==> config.mk <==
export PLATFORM = ihp-sg13g2
export DESIGN_NAME = type_rule_lookup
export DESIGN_NICKNAME = d
export VERILOG_FILES = /design/src/rtl/parser_pkg.sv /design/src/rtl/rule_prio_enc.sv /design/src/rtl/type_rule_lookup.sv
export SDC_FILE = /design/constraint.sdc
export NUM_CORES = 1
export LEC_CHECK = 0
export ABC_AREA = 1
export BUFFER_PORTS_ARGS = -buffer_cell sg13g2_buf_2
export CAP_MARGIN = 0
export CORE_MARGIN = 20
export CORE_UTILIZATION = 45
export CTS_CLUSTER_SIZE = 5
export DETAILED_ROUTE_END_ITERATION = 10
export PLACE_DENSITY_LB_ADDON = 0.25
export SYNTH_ARGS = -nofsm -noshare
export SYNTH_HDL_FRONTEND = slang
export SYNTH_SLANG_ARGS = --single-unit
==> constraint.sdc <==
create_clock -name i_clk -period 1.5 [get_ports i_clk]
set_input_delay 0.075 -clock i_clk [delete_from_list [all_inputs] [get_ports i_clk]]
set_output_delay 0.075 -clock i_clk [all_outputs]
set_load 0.03 [all_outputs]
==> src/rtl/parser_pkg.sv <==
// ---------------------------------------------------------------------------
// parser_pkg
// Shared constants and types for the parser's type-rule lookup stage.
//   - *_DEF localparams : default sizing of the type-rule table
//   - type_vec_t        : TYPE_NUM fields of TYPE_WIDTH bits
//   - key_offset_vec_t  : KEY_FILED_NUM offsets of KEY_OFFSET_WIDTH bits
//   - rule_entry_t      : one table entry (valid, data, mask, keyOffset)
//   - idWidth()         : index width for an n-entry table, never below 1
// ---------------------------------------------------------------------------
package parser_pkg;

  localparam int TYPE_NUM_DEF         = 4;
  localparam int TYPE_WIDTH_DEF       = 8;
  localparam int KEY_OFFSET_WIDTH_DEF = 6;
  localparam int KEY_FILED_NUM_DEF    = 8;
  localparam int RULE_NUM_DEF         = 4;

  typedef logic [TYPE_NUM_DEF-1:0][TYPE_WIDTH_DEF-1:0] type_vec_t;
  typedef logic [KEY_FILED_NUM_DEF-1:0][KEY_OFFSET_WIDTH_DEF-1:0] key_offset_vec_t;

  typedef struct packed {
    logic            valid;
    type_vec_t       data;
    type_vec_t       mask;
    key_offset_vec_t keyOffset;
  } rule_entry_t;

  // A single-entry table still needs a one-bit index.
  function automatic int idWidth(input int n);
    return (n > 1) ? $clog2(n) : 1;
  endfunction

endpackage

==> src/rtl/rule_prio_enc.sv <==
// ---------------------------------------------------------------------------
// rule_prio_enc
// Combinational priority encoder; the lowest set bit wins.
// Ports:
//   hit_i [N-1:0] : per-rule hit vector
//   any_o         : at least one bit of hit_i is set
//   idx_o [W-1:0] : index of the lowest set bit, 0 when nothing is set
// ---------------------------------------------------------------------------
module rule_prio_enc #(
  parameter int N = 4,
  parameter int W = 2
) (
  input  logic [N-1:0] hit_i,
  output logic         any_o,
  output logic [W-1:0] idx_o
);

  // Scan from the top down so the last assignment is the lowest index.
  always_comb begin
    any_o = 1'b0;
    idx_o = '0;
    for (int i = N - 1; i >= 0; i--) begin
      if (hit_i[i]) begin
        any_o = 1'b1;
        idx_o = W'(i);
      end
    end
  end

endmodule

==> src/rtl/type_rule_lookup.sv <==
// ---------------------------------------------------------------------------
// type_rule_lookup
// Holds the type-rule table and matches every extracted type vector against
// all rules in parallel. A two-stage pipeline returns the winning rule's
// key-field offsets to the key extractor, with valid/ready backpressure.
// Optional build macro: TYPE_RULE_HIT_CNT_EN adds per-rule hit counters and
// a miss counter, read through i_cnt_rd_idx / o_cnt_rd_data.
// Ports:
//   i_clk, i_rst_n         : clock, asynchronous active-low reset
//   i_typeRule_*           : table write strobe (one bit per rule) and data
//   i_type_valid/data      : lookup request
//   o_type_ready           : request accepted when valid & ready
//   o_key_valid/hit/ruleID : lookup result
//   o_key_offset           : winning rule's key offsets (0 on miss)
//   i_key_ready            : downstream accepts the result
//   i_cnt_rd_idx           : counter select (macro builds only)
//   o_cnt_rd_data          : registered counter value (macro builds only)
// ---------------------------------------------------------------------------
module type_rule_lookup
  import parser_pkg::*;
#(
  parameter int TYPE_NUM         = TYPE_NUM_DEF,
  parameter int TYPE_WIDTH       = TYPE_WIDTH_DEF,
  parameter int KEY_OFFSET_WIDTH = KEY_OFFSET_WIDTH_DEF,
  parameter int KEY_FILED_NUM    = KEY_FILED_NUM_DEF,
  parameter int RULE_NUM         = RULE_NUM_DEF,
  parameter int RULE_ID_WIDTH    = idWidth(RULE_NUM)
) (
  input  logic                                      i_clk,
  input  logic                                      i_rst_n,
  input  logic [RULE_NUM-1:0]                       i_typeRule_wren,
  input  logic                                      i_typeRule_valid,
  input  logic [TYPE_NUM*TYPE_WIDTH-1:0]            i_typeRule_typeData,
  input  logic [TYPE_NUM*TYPE_WIDTH-1:0]            i_typeRule_typeMask,
  input  logic [KEY_FILED_NUM*KEY_OFFSET_WIDTH-1:0] i_typeRule_keyOffset,
  input  logic                                      i_type_valid,
  input  logic [TYPE_NUM*TYPE_WIDTH-1:0]            i_type_data,
  output logic                                      o_type_ready,
  output logic                                      o_key_valid,
  output logic                                      o_key_hit,
  output logic [RULE_ID_WIDTH-1:0]                  o_key_ruleID,
  output logic [KEY_FILED_NUM*KEY_OFFSET_WIDTH-1:0] o_key_offset,
`ifdef TYPE_RULE_HIT_CNT_EN
  input  logic [RULE_ID_WIDTH:0]                    i_cnt_rd_idx,
  output logic [31:0]                               o_cnt_rd_data,
`endif
  input  logic                                      i_key_ready
);

  localparam int TW = TYPE_NUM * TYPE_WIDTH;
  localparam int OW = KEY_FILED_NUM * KEY_OFFSET_WIDTH;

  logic          ruleValid_q  [RULE_NUM];
  logic [TW-1:0] ruleData_q   [RULE_NUM];
  logic [TW-1:0] ruleMask_q   [RULE_NUM];
  logic [OW-1:0] ruleOffset_q [RULE_NUM];

  logic [RULE_NUM-1:0]      hitVec;
  logic                     en;
  logic                     s1Valid_q;
  logic [RULE_NUM-1:0]      s1Hit_q;
  logic                     encAny;
  logic [RULE_ID_WIDTH-1:0] encIdx;

  logic                     keyValid_q;
  logic                     keyHit_q, keyHit_d;
  logic [RULE_ID_WIDTH-1:0] keyRuleId_q, keyRuleId_d;
  logic [OW-1:0]            keyOffset_q, keyOffset_d;

  // Both stages advance together whenever the output slot is empty or drained.
  assign en           = ~keyValid_q | i_key_ready;
  assign o_type_ready = en;

  // Table writes ignore backpressure; every flagged entry takes the same data.
  always_ff @(posedge i_clk or negedge i_rst_n) begin
    if (!i_rst_n) begin
      for (int r = 0; r < RULE_NUM; r++) begin
        ruleValid_q[r]  <= 1'b0;
        ruleData_q[r]   <= '0;
        ruleMask_q[r]   <= '0;
        ruleOffset_q[r] <= '0;
      end
    end else begin
      for (int r = 0; r < RULE_NUM; r++) begin
        if (i_typeRule_wren[r]) begin
          ruleValid_q[r]  <= i_typeRule_valid;
          ruleData_q[r]   <= i_typeRule_typeData;
          ruleMask_q[r]   <= i_typeRule_typeMask;
          ruleOffset_q[r] <= i_typeRule_keyOffset;
        end
      end
    end
  end

  // Masked compare across the whole vector equals the per-field compare,
  // since each field's mask bits only touch that field.
  always_comb begin
    hitVec = '0;
    for (int r = 0; r < RULE_NUM; r++) begin
      hitVec[r] = ruleValid_q[r] &
                  (((i_type_data ^ ruleData_q[r]) & ruleMask_q[r]) == '0);
    end
  end

  // Stage 1: hits are taken against the table as it stood before this edge.
  // Bubbles carry an all-zero hit vector so idle outputs stay clean.
  always_ff @(posedge i_clk or negedge i_rst_n) begin
    if (!i_rst_n) begin
      s1Valid_q <= 1'b0;
      s1Hit_q   <= '0;
    end else if (en) begin
      s1Valid_q <= i_type_valid;
      s1Hit_q   <= i_type_valid ? hitVec : '0;
    end
  end

  rule_prio_enc #(
    .N (RULE_NUM),
    .W (RULE_ID_WIDTH)
  ) u_prio_enc (
    .hit_i (s1Hit_q),
    .any_o (encAny),
    .idx_o (encIdx)
  );

  // Offsets are read at stage 2, so a rewrite between stages shows up here.
  always_comb begin
    keyHit_d    = encAny;
    keyRuleId_d = encIdx;
    keyOffset_d = encAny ? ruleOffset_q[encIdx] : '0;
  end

  always_ff @(posedge i_clk or negedge i_rst_n) begin
    if (!i_rst_n) begin
      keyValid_q  <= 1'b0;
      keyHit_q    <= 1'b0;
      keyRuleId_q <= '0;
      keyOffset_q <= '0;
    end else if (en) begin
      keyValid_q  <= s1Valid_q;
      keyHit_q    <= keyHit_d;
      keyRuleId_q <= keyRuleId_d;
      keyOffset_q <= keyOffset_d;
    end
  end

  assign o_key_valid  = keyValid_q;
  assign o_key_hit    = keyHit_q;
  assign o_key_ruleID = keyRuleId_q;
  assign o_key_offset = keyOffset_q;

`ifdef TYPE_RULE_HIT_CNT_EN
  localparam logic [RULE_ID_WIDTH:0] RULE_NUM_IDX = (RULE_ID_WIDTH + 1)'(RULE_NUM);

  logic [31:0] hitCnt_q [RULE_NUM];
  logic [31:0] missCnt_q;
  logic [31:0] cntRdData_q, cntRdData_d;
  logic        resultFire;

  assign resultFire = keyValid_q & i_key_ready;

  // Counters count delivered results only; rewriting a rule restarts its count.
  always_ff @(posedge i_clk or negedge i_rst_n) begin
    if (!i_rst_n) begin
      for (int r = 0; r < RULE_NUM; r++) begin
        hitCnt_q[r] <= '0;
      end
      missCnt_q <= '0;
    end else begin
      for (int r = 0; r < RULE_NUM; r++) begin
        if (i_typeRule_wren[r]) begin
          hitCnt_q[r] <= '0;
        end else if (resultFire && keyHit_q && keyRuleId_q == RULE_ID_WIDTH'(r) &&
                     hitCnt_q[r] != 32'hFFFF_FFFF) begin
          hitCnt_q[r] <= hitCnt_q[r] + 32'd1;
        end
      end
      if (resultFire && !keyHit_q && missCnt_q != 32'hFFFF_FFFF) begin
        missCnt_q <= missCnt_q + 32'd1;
      end
    end
  end

  always_comb begin
    cntRdData_d = '0;
    if (i_cnt_rd_idx < RULE_NUM_IDX) begin
      cntRdData_d = hitCnt_q[i_cnt_rd_idx[RULE_ID_WIDTH-1:0]];
    end else if (i_cnt_rd_idx == RULE_NUM_IDX) begin
      cntRdData_d = missCnt_q;
    end
  end

  always_ff @(posedge i_clk or negedge i_rst_n) begin
    if (!i_rst_n) begin
      cntRdData_q <= '0;
    end else begin
      cntRdData_q <= cntRdData_d;
    end
  end

  assign o_cnt_rd_data = cntRdData_q;
`endif

endmodule

==> results of run 1 <==
[synth_stat cells]
master,n
dfrbpq_1,509
nand2_1,489
mux2_1,349
inv_1,185
o21ai_1,170
nand3_1,163
buf_2,77
nor2_1,75
a21oi_1,71
buf_1,36
nor2b_1,20
xnor2_1,20
buf_8,18
xor2_1,18
nand2_2,13
nor3_1,10
buf_4,7
a22oi_1,5
buf_16,4
or2_1,4
nand2b_1,3
inv_2,2
inv_4,2
a21o_1,1
[what timing repair did]
| action | 4_1_cts | 5_1_grt |
|---|---|---|
| setup endpoints to repair | 0 | 0 |
| hold buffers | 115 | 1 |
| endpoints found under the hold margin | 453 | 1 |
[area by class of cell]
class	count	area [um^2]	area share
Clock inverter	1	5.443	0.0001021
Timing Repair Buffer	611	6267	0.1176
Inverter	189	1043	0.01958
Clock buffer	129	5851	0.1098
Multi-Input combinational cell	1411	15190	0.2850
Sequential cell	509	24940	0.4679
[power groups by stage]
| stage | sequential [mW] | clock, mW | combinational (mW) |
|---|---|---|---|
| floorplan | 19.8 | 0 | 1.48 |
| global placement | 19.9 | 0 | 2.35 |
| detailed placement | 20.0 | 0 | 2.40 |
| CTS | 19.8 | 17.5 | 2.61 |
| global route | 19.9 | 18.0 | 2.87 |
| finish | 19.8 | 17.4 | 2.59 |
[sequential cells by signal, indices dropped and copies added (netlist names)]
name          cells
ruleOffset_q    192
ruleData_q      128
ruleMask_q      128
o_key_offset     48
ruleValid_q       4
s1Hit_q           4
o_key_ruleID      2
o_key_hit         1
o_key_valid       1
s1Valid_q         1
[layer usage]
metal / global-route usage / vias to the layer above
Metal1: - / 8983
Metal2: 0.2242 / 8017
Metal3: 0.1548 / 222
Metal4: 0.001111 / 2
Metal5: 0 / -
[placed cells by master, fill, tap and decap left out, types with 14 or more instances in the layout]
| cell type | Yosys | routed |
|---|---|---|
| inv_1 | 185 | 186 |
| mux2_1 | 349 | 349 |
| nor2_1 | 75 | 75 |
| buf_2 | 77 | 255 |
| xor2_1 | 18 | 18 |
| nand3_1 | 163 | 163 |
| buf_16 | 4 | 130 |
| xnor2_1 | 20 | 20 |
| nor2b_1 | 20 | 20 |
| dlygate4sd3_1 | 0 | 116 |
| o21ai_1 | 170 | 170 |
| buf_8 | 18 | 14 |
| nand2_1 | 489 | 489 |
| a21oi_1 | 71 | 71 |
| buf_1 | 36 | 218 |
| dfrbpq_1 | 509 | 509 |
[worst max path at each step]
stage / endpoint / slack, ns / start
2_1_floorplan: o_key_offset[38]$_DFFE_PN0P_ / 0.49 / s1Hit_q[3]$_DFFE_PN0P_
3_3_place_gp: o_key_offset[38]$_DFFE_PN0P_ / 0.21 / s1Hit_q[3]$_DFFE_PN0P_
3_5_place_dp: o_key_offset[46]$_DFFE_PN0P_ / 0.19 / s1Hit_q[3]$_DFFE_PN0P_
4_1_cts: o_key_offset[46]$_DFFE_PN0P_ / 0.15 / s1Hit_q[3]$_DFFE_PN0P_
5_1_grt: o_key_offset[46]$_DFFE_PN0P_ / 0.04 / s1Hit_q[1]$_DFFE_PN0P_
6_report: o_key_offset[46]$_DFFE_PN0P_ / 0.19 / s1Hit_q[3]$_DFFE_PN0P_
[metrics by stage]
stage                     hold WS (ns)  utilization  instance area (um^2)  setup slack (ns)
after floorplan                 0.1706            -                 42830            0.4925
after global placement          0.2643       0.4884                 45520            0.2125
after detailed placement        0.2681       0.4887                 45540            0.1924
after CTS                     0.009098       0.5717                 53270            0.1471
after global routing           0.03130       0.5718                 53290           0.03656
final                          0.04714       0.5718                 53290            0.1878
[cells by family (layout without fill, tap and decap cells)]
kind of cell           after synthesis  count (layout)  share of synthesized area
AO/OA/AOI/OAI                      247             247                    0.05261
multiplexers                       349             349                     0.1478
flip-flops                         509             509                     0.5822
XOR/XNOR                            38              38                    0.01288
AND/OR/NAND/NOR                    777             777                     0.1412
buffers and inverters              331             930                    0.06329
==> flow_summary_export.csv, run 1 <==
group,metric,value,unit
cts,clkLatencyLatePin,0.35,ns
drt,drc,0,
outcome,violations,"max-fanout violations",
drt,vias_per_cell,6.044,
power,leakage,2960,nW
power,seqPwrFrac,0.498,
power,p_int,33.18,mW
floorplanning,die_h,348.5,um
timing,period_minus_slack,1.312,ns
cts,cts_tree,"done",
floorplanning,start_util,0.4596,
critical_path,worstSetupPathType,"flop to flop",
synth,yosysUniqueCellTypes,24,
global_route,antenna_found_initial,0,
timing,final.setup.tns,0,ns
cells_and_area,antenna_cells,0,
critical_path,worst_ep_required_time,1.73,ns
timing,clock.fmax,762.1,MHz
drt,initialDrtViolationCount,724,
global_route,grt_max_degree,17,
floorplanning,core_area,93190,um^2
cts,numClockSinks,509,
cells_and_area,final_cells,2850,
drt,wl_metal4,1538,um
floorplanning,taps,0,
power,power_density,747.4,nW/um^2
timing,slew_violations,0,
synth,ys_seq_area_frac,0.5822,
timing,finalCritPeriodShare,0.8748,
synth,synth_top_area_cell,"dfrbpq_1",
critical_path,endpoint_kind,"flop",
drt,wl_metal3,39850,um
critical_path,cp.depth,10,
timing,hold_viol,0,
floorplanning,die_w,348.5,um
timing,worst_slew_pin_slew,0.2748,ns
cells_and_area,area_growth,24.41,%
cts,htreeDepth,4,
drt,route.antenna.remaining_nets,0,
critical_path,cp_top_family,"buffers and inverters",
critical_path,critical-path-top-cell-by-count,"buf_1",
floorplanning,die-area,121500,um^2
synth,yosysTopAreaCellShare,0.5822,
cells_and_area,fill_cells,4646,
timing,slew_headroom,0.8904,
synth,yosys-top-cells-area,"dfrbpq_1 (58%), mux2_1 (15%), nand2_1 (8.3%), o21ai_1 (3.6%), nand3_1 (3.5%)",
drt,maxUsedRoutingLayer,"Metal5",
placed_design,dp_cells,2604,
cts,cts_setup_buffers,0,
power,p_sw,6.645,mW
flow_run,drv_cap,0,
cts,clkTransAtPathRegs,0.02,ns
placed_design,place.detailed.hpwl,64640,um
global_route,first_global_vias,18480,
timing,fanout_violations,1,
power,p_clk_frac,0.437,
drt,dr.pass1.iters,5,
floorplanning,row_count,80,
synth,syn_area,42830,um^2
critical_path,worst-path-buf-inv,4,
power,power,39.83,mW
timing,rsz0062_at_grt,"no",
power,peakVddDrop,0.01153,V
critical_path,start_kind,"flop",
critical_path,crit_chain,"inv_2 -> o21ai_1 -> nand2_2 -> buf_1 -> buf_1 -> buf_1 -> nand2_1 -> nand3_1 -> nand3_1 -> nand2_1",
global_route,grt_first_pass_wirelength,132800,um
placed_design,io_buffers,205,
placed_design,gp_congestion,0.5181,
cts,clock_path_buffers,3,
critical_path,critPathMaxFanout,8,
critical_path,regToRegSetupSlack,0.19,ns
critical_path,reg2reg_depth,10,
critical_path,r2r-start,"s1Hit_q[3]$_DFFE_PN0P_",
synth,ys_seq_elements,509,
power,p_comb_frac,0.065,
outcome,status,"finished with violations",
synth,syn_avg_cell_area,19.03,um^2
synth,syn-instance-count,2251,
cts,cts_root_buf,"buf_16",
synth,synth_warnings,1,
cells_and_area,nNetsFinal,2994,
worst_hold_path,hold_class,"primary input to asynchronous set/reset pin",
power,sw_frac_of_total,0.1668,
critical_path,r2r_end,"o_key_offset[46]$_DFFE_PN0P_",
critical_path,cpPeakStageDelay,0.20,ns
global_route,grt_usage,0.09333,
critical_path,crit_arrival,1.54,ns
cts,cts_resized,0,
floorplanning,pin_count,206,
synth,syn_nets,2404,
drt,routed_wl,87140,um
drt,avgRoutedWirePerCell,30.58,um
drt,wl_metal2,45750,um
global_route,overflow,0,
critical_path,cpMaxStageDelayCell,"dfrbpq_1",
drt,vias,17220,
timing,setup_viol,0,
cells_and_area,drive_gt1_frac,0.1484,
timing,clock_skew,0.01701,ns
cts,cts_made_buffers,119,
Power figures use the tool's default switching activity.
==> run 2, diff against run 1 <==
--- a/config.mk
+++ b/config.mk
@@ -12,6 +12,7 @@
 export CORE_UTILIZATION = 45
 export CTS_CLUSTER_SIZE = 5
 export DETAILED_ROUTE_END_ITERATION = 10
+export MAX_ROUTING_LAYER = Metal4
 export PLACE_DENSITY_LB_ADDON = 0.25
 export SYNTH_ARGS = -nofsm -noshare
 export SYNTH_HDL_FRONTEND = slang
==> run 2 against run 1 <==
  * The run still ends with max-fanout violations unresolved
  * Combinational power hardly changed
  * Sequential power about the same
  * Fmax shrank 0.39%
  * Sequential share of layout area unchanged
  * Clock power barely moved
  * Setup slack lost 0.0052 ns
  * Critical path type unchanged
  * Largest cell class unchanged
==> flow_summary_export.csv, run 2 (synthesis gave the netlist of run 1 again) <==
group,metric,value,unit
floorplanning,taps,0,
critical_path,worstSetupPathType,"flop to flop",
cells_and_area,final_common_cell,"dfrbpq_1",
critical_path,critPathMaxFanout,8,
drt,vias,17210,
cts,numClockSinks,509,
critical_path,r2r-start,"s1Hit_q[3]$_DFFE_PN0P_",
timing,slew_violations,0,
critical_path,worst-path-buf-inv,4,
floorplanning,die_h,348.5,um
global_route,overflow,0,
critical_path,cp_top_family,"buffers and inverters",
timing,clock.fmax,759.1,MHz
drt,drc,0,
cts,cts_made_buffers,119,
critical_path,startpoint,"s1Hit_q[3]$_DFFE_PN0P_",
power,peakVddDrop,0.01155,V
timing,worst_slew_pin_slew,0.2719,ns
drt,dr.pass1.iters,5,
timing,period_minus_slack,1.317,ns
timing,slew_headroom,0.8916,
drt,route.antenna.remaining_nets,0,
cells_and_area,largest_register_ffs,192,
flow_run,drv_cap,0,
critical_path,crit_arrival,1.56,ns
floorplanning,row_count,80,
cells_and_area,final_cells,2850,
power,p_int,33.18,mW
power,p_sw,6.652,mW
critical_path,worst_ep_required_time,1.74,ns
timing,fanout_violations,1,
cells_and_area,regArea,24940,um^2
floorplanning,core_area,93190,um^2
placed_design,dp_slack,0.1924,ns
critical_path,cpPeakStageDelay,0.20,ns
drt,routed_wl,87170,um
cts,clkLatencyLatePin,0.36,ns
cts,clock_path_buffers,3,
timing,hold_viol,0,
outcome,violations,"max-fanout violations",
cts,htreeDepth,4,
worst_hold_path,hold_class,"primary input to asynchronous set/reset pin",
cells_and_area,largest_registers,"ruleOffset_q: 192 flops, ruleData_q: 128 flops, ruleMask_q: 128 flops",
timing,hold_ws,0.05265,ns
timing,rsz0062_at_grt,"no",
critical_path,endpoint_kind,"flop",
cells_and_area,top_register,"ruleOffset_q",
cts,cts_root_buf,"buf_16",
floorplanning,die-area,121500,um^2
outcome,status,"finished with violations",
global_route,antenna_found_initial,0,
power,p_clk_frac,0.437,
timing,clock_skew,0.03232,ns
cells_and_area,fin_util,0.5718,
cells_and_area,drive_gt1_frac,0.1484,
power,p_comb_frac,0.065,
placed_design,io_buffers,205,
power,power_density,747.5,nW/um^2
drt,initialDrtViolationCount,767,
critical_path,critical-path-top-cell-by-count,"buf_1",
critical_path,reg2reg_depth,10,
power,power,39.83,mW
critical_path,start_kind,"flop",
floorplanning,pin_count,206,
placed_design,dp_cells,2604,
cells_and_area,postLayoutCellArea,53290,um^2
cells_and_area,layout_common_cells,"dfrbpq_1 (509), nand2_1 (489), mux2_1 (349)",
critical_path,crit_chain,"inv_2 -> o21ai_1 -> nand2_2 -> buf_1 -> buf_1 -> buf_1 -> nand2_1 -> nand3_1 -> nand3_1 -> nand2_1",
floorplanning,start_util,0.4596,
cells_and_area,nNetsFinal,2994,
global_route,grt_usage,0.1289,
cts,cts_setup_buffers,0,
placed_design,place.detailed.hpwl,64640,um
cells_and_area,antenna_cells,0,
global_route,grt_max_degree,17,
cts,cts_tree,"done",
timing,setup_viol,0,
critical_path,cp.depth,10,
global_route,grt_first_pass_wirelength,133100,um
power,seqPwrFrac,0.498,
power,sw_frac_of_total,0.1670,
floorplanning,die_w,348.5,um
placed_design,gp_congestion,0.6426,
cells_and_area,multi_input_area,15190,um^2
timing,finalWorstSetupSlack,0.1826,ns
drt,avgRoutedWirePerCell,30.58,um
cells_and_area,area_growth,24.41,%
cts,clkTransAtPathRegs,0.02,ns
cells_and_area,fill_cells,4646,
timing,final.setup.tns,0,ns
global_route,first_global_vias,18560,
critical_path,cpMaxStageDelayCell,"dfrbpq_1",
timing,finalCritPeriodShare,0.8782,
power,leakage,2960,nW
drt,vias_per_cell,6.039,
placed_design,placed_cell_area,45540,um^2
-- run 2: cell counts in the layout (fill, tap and decap cells not counted) --
Identical to the previous run, type by type.
-- run 2: worst paths after layout --
| kind | endpoint | slack, ns |
|---|---|---|
| setup / recovery | o_key_offset[46]$_DFFE_PN0P_ | 0.18 |
| hold / removal | ruleData_q[101]$_DFFE_PN0P_ | 0.05 |
| setup reg to reg | o_key_offset[46]$_DFFE_PN0P_ | 0.18 |
| hold reg to reg | o_key_offset[27]$_DFFE_PN0P_ | 0.29 |
| max in group asynchronous | o_key_offset[17]$_DFFE_PN0P_ | 0.75 |
| min in group i_clk | ruleMask_q[123]$_DFFE_PN0P_ | 0.14 |
-- run 2: timing repair --
action | in CTS | in global routing
hold endpoints to repair | 453 | 1
hold buffers | 115 | 1
setup endpoints to repair | 0 | 0
gates resized for setup | 0 | 0
-- run 2: power by group through the flow --
stage | combinational, mW | clock [mW] | sequential [mW]
floorplan | 1.48 | 0 | 19.8
global placement | 2.35 | 0 | 19.9
detailed placement | 2.40 | 0 | 20.0
CTS | 2.61 | 17.5 | 19.8
global route | 2.87 | 18.1 | 19.9
finish | 2.59 | 17.4 | 19.8
-- run 2: final cells by class --
| class | instances | share of cell area |
|---|---|---|
| Inverter | 189 | 0.01958 |
| Multi-Input combinational cell | 1411 | 0.2850 |
| Timing Repair Buffer | 611 | 0.1176 |
| Clock buffer | 129 | 0.1098 |
| Sequential cell | 509 | 0.4679 |
| Clock inverter | 1 | 0.0001021 |
-- run 2: worst register-to-register path, stage delays in order (launching register included) --
cell	delay (ns)
dfrbpq_1	0.20
inv_2	0.03
o21ai_1	0.10
nand2_2	0.11
buf_1	0.17
buf_1	0.13
buf_1	0.17
nand2_1	0.07
nand3_1	0.10
nand3_1	0.06
nand2_1	0.06
-- run 2: per-layer routing --
layer	track usage	routed length [um]	vias up
Metal1	-	-	8992
Metal4	0.001111	1299	0
Metal5	-	0	-
Metal3	0.1548	39960	181
Metal2	0.2243	45900	8037
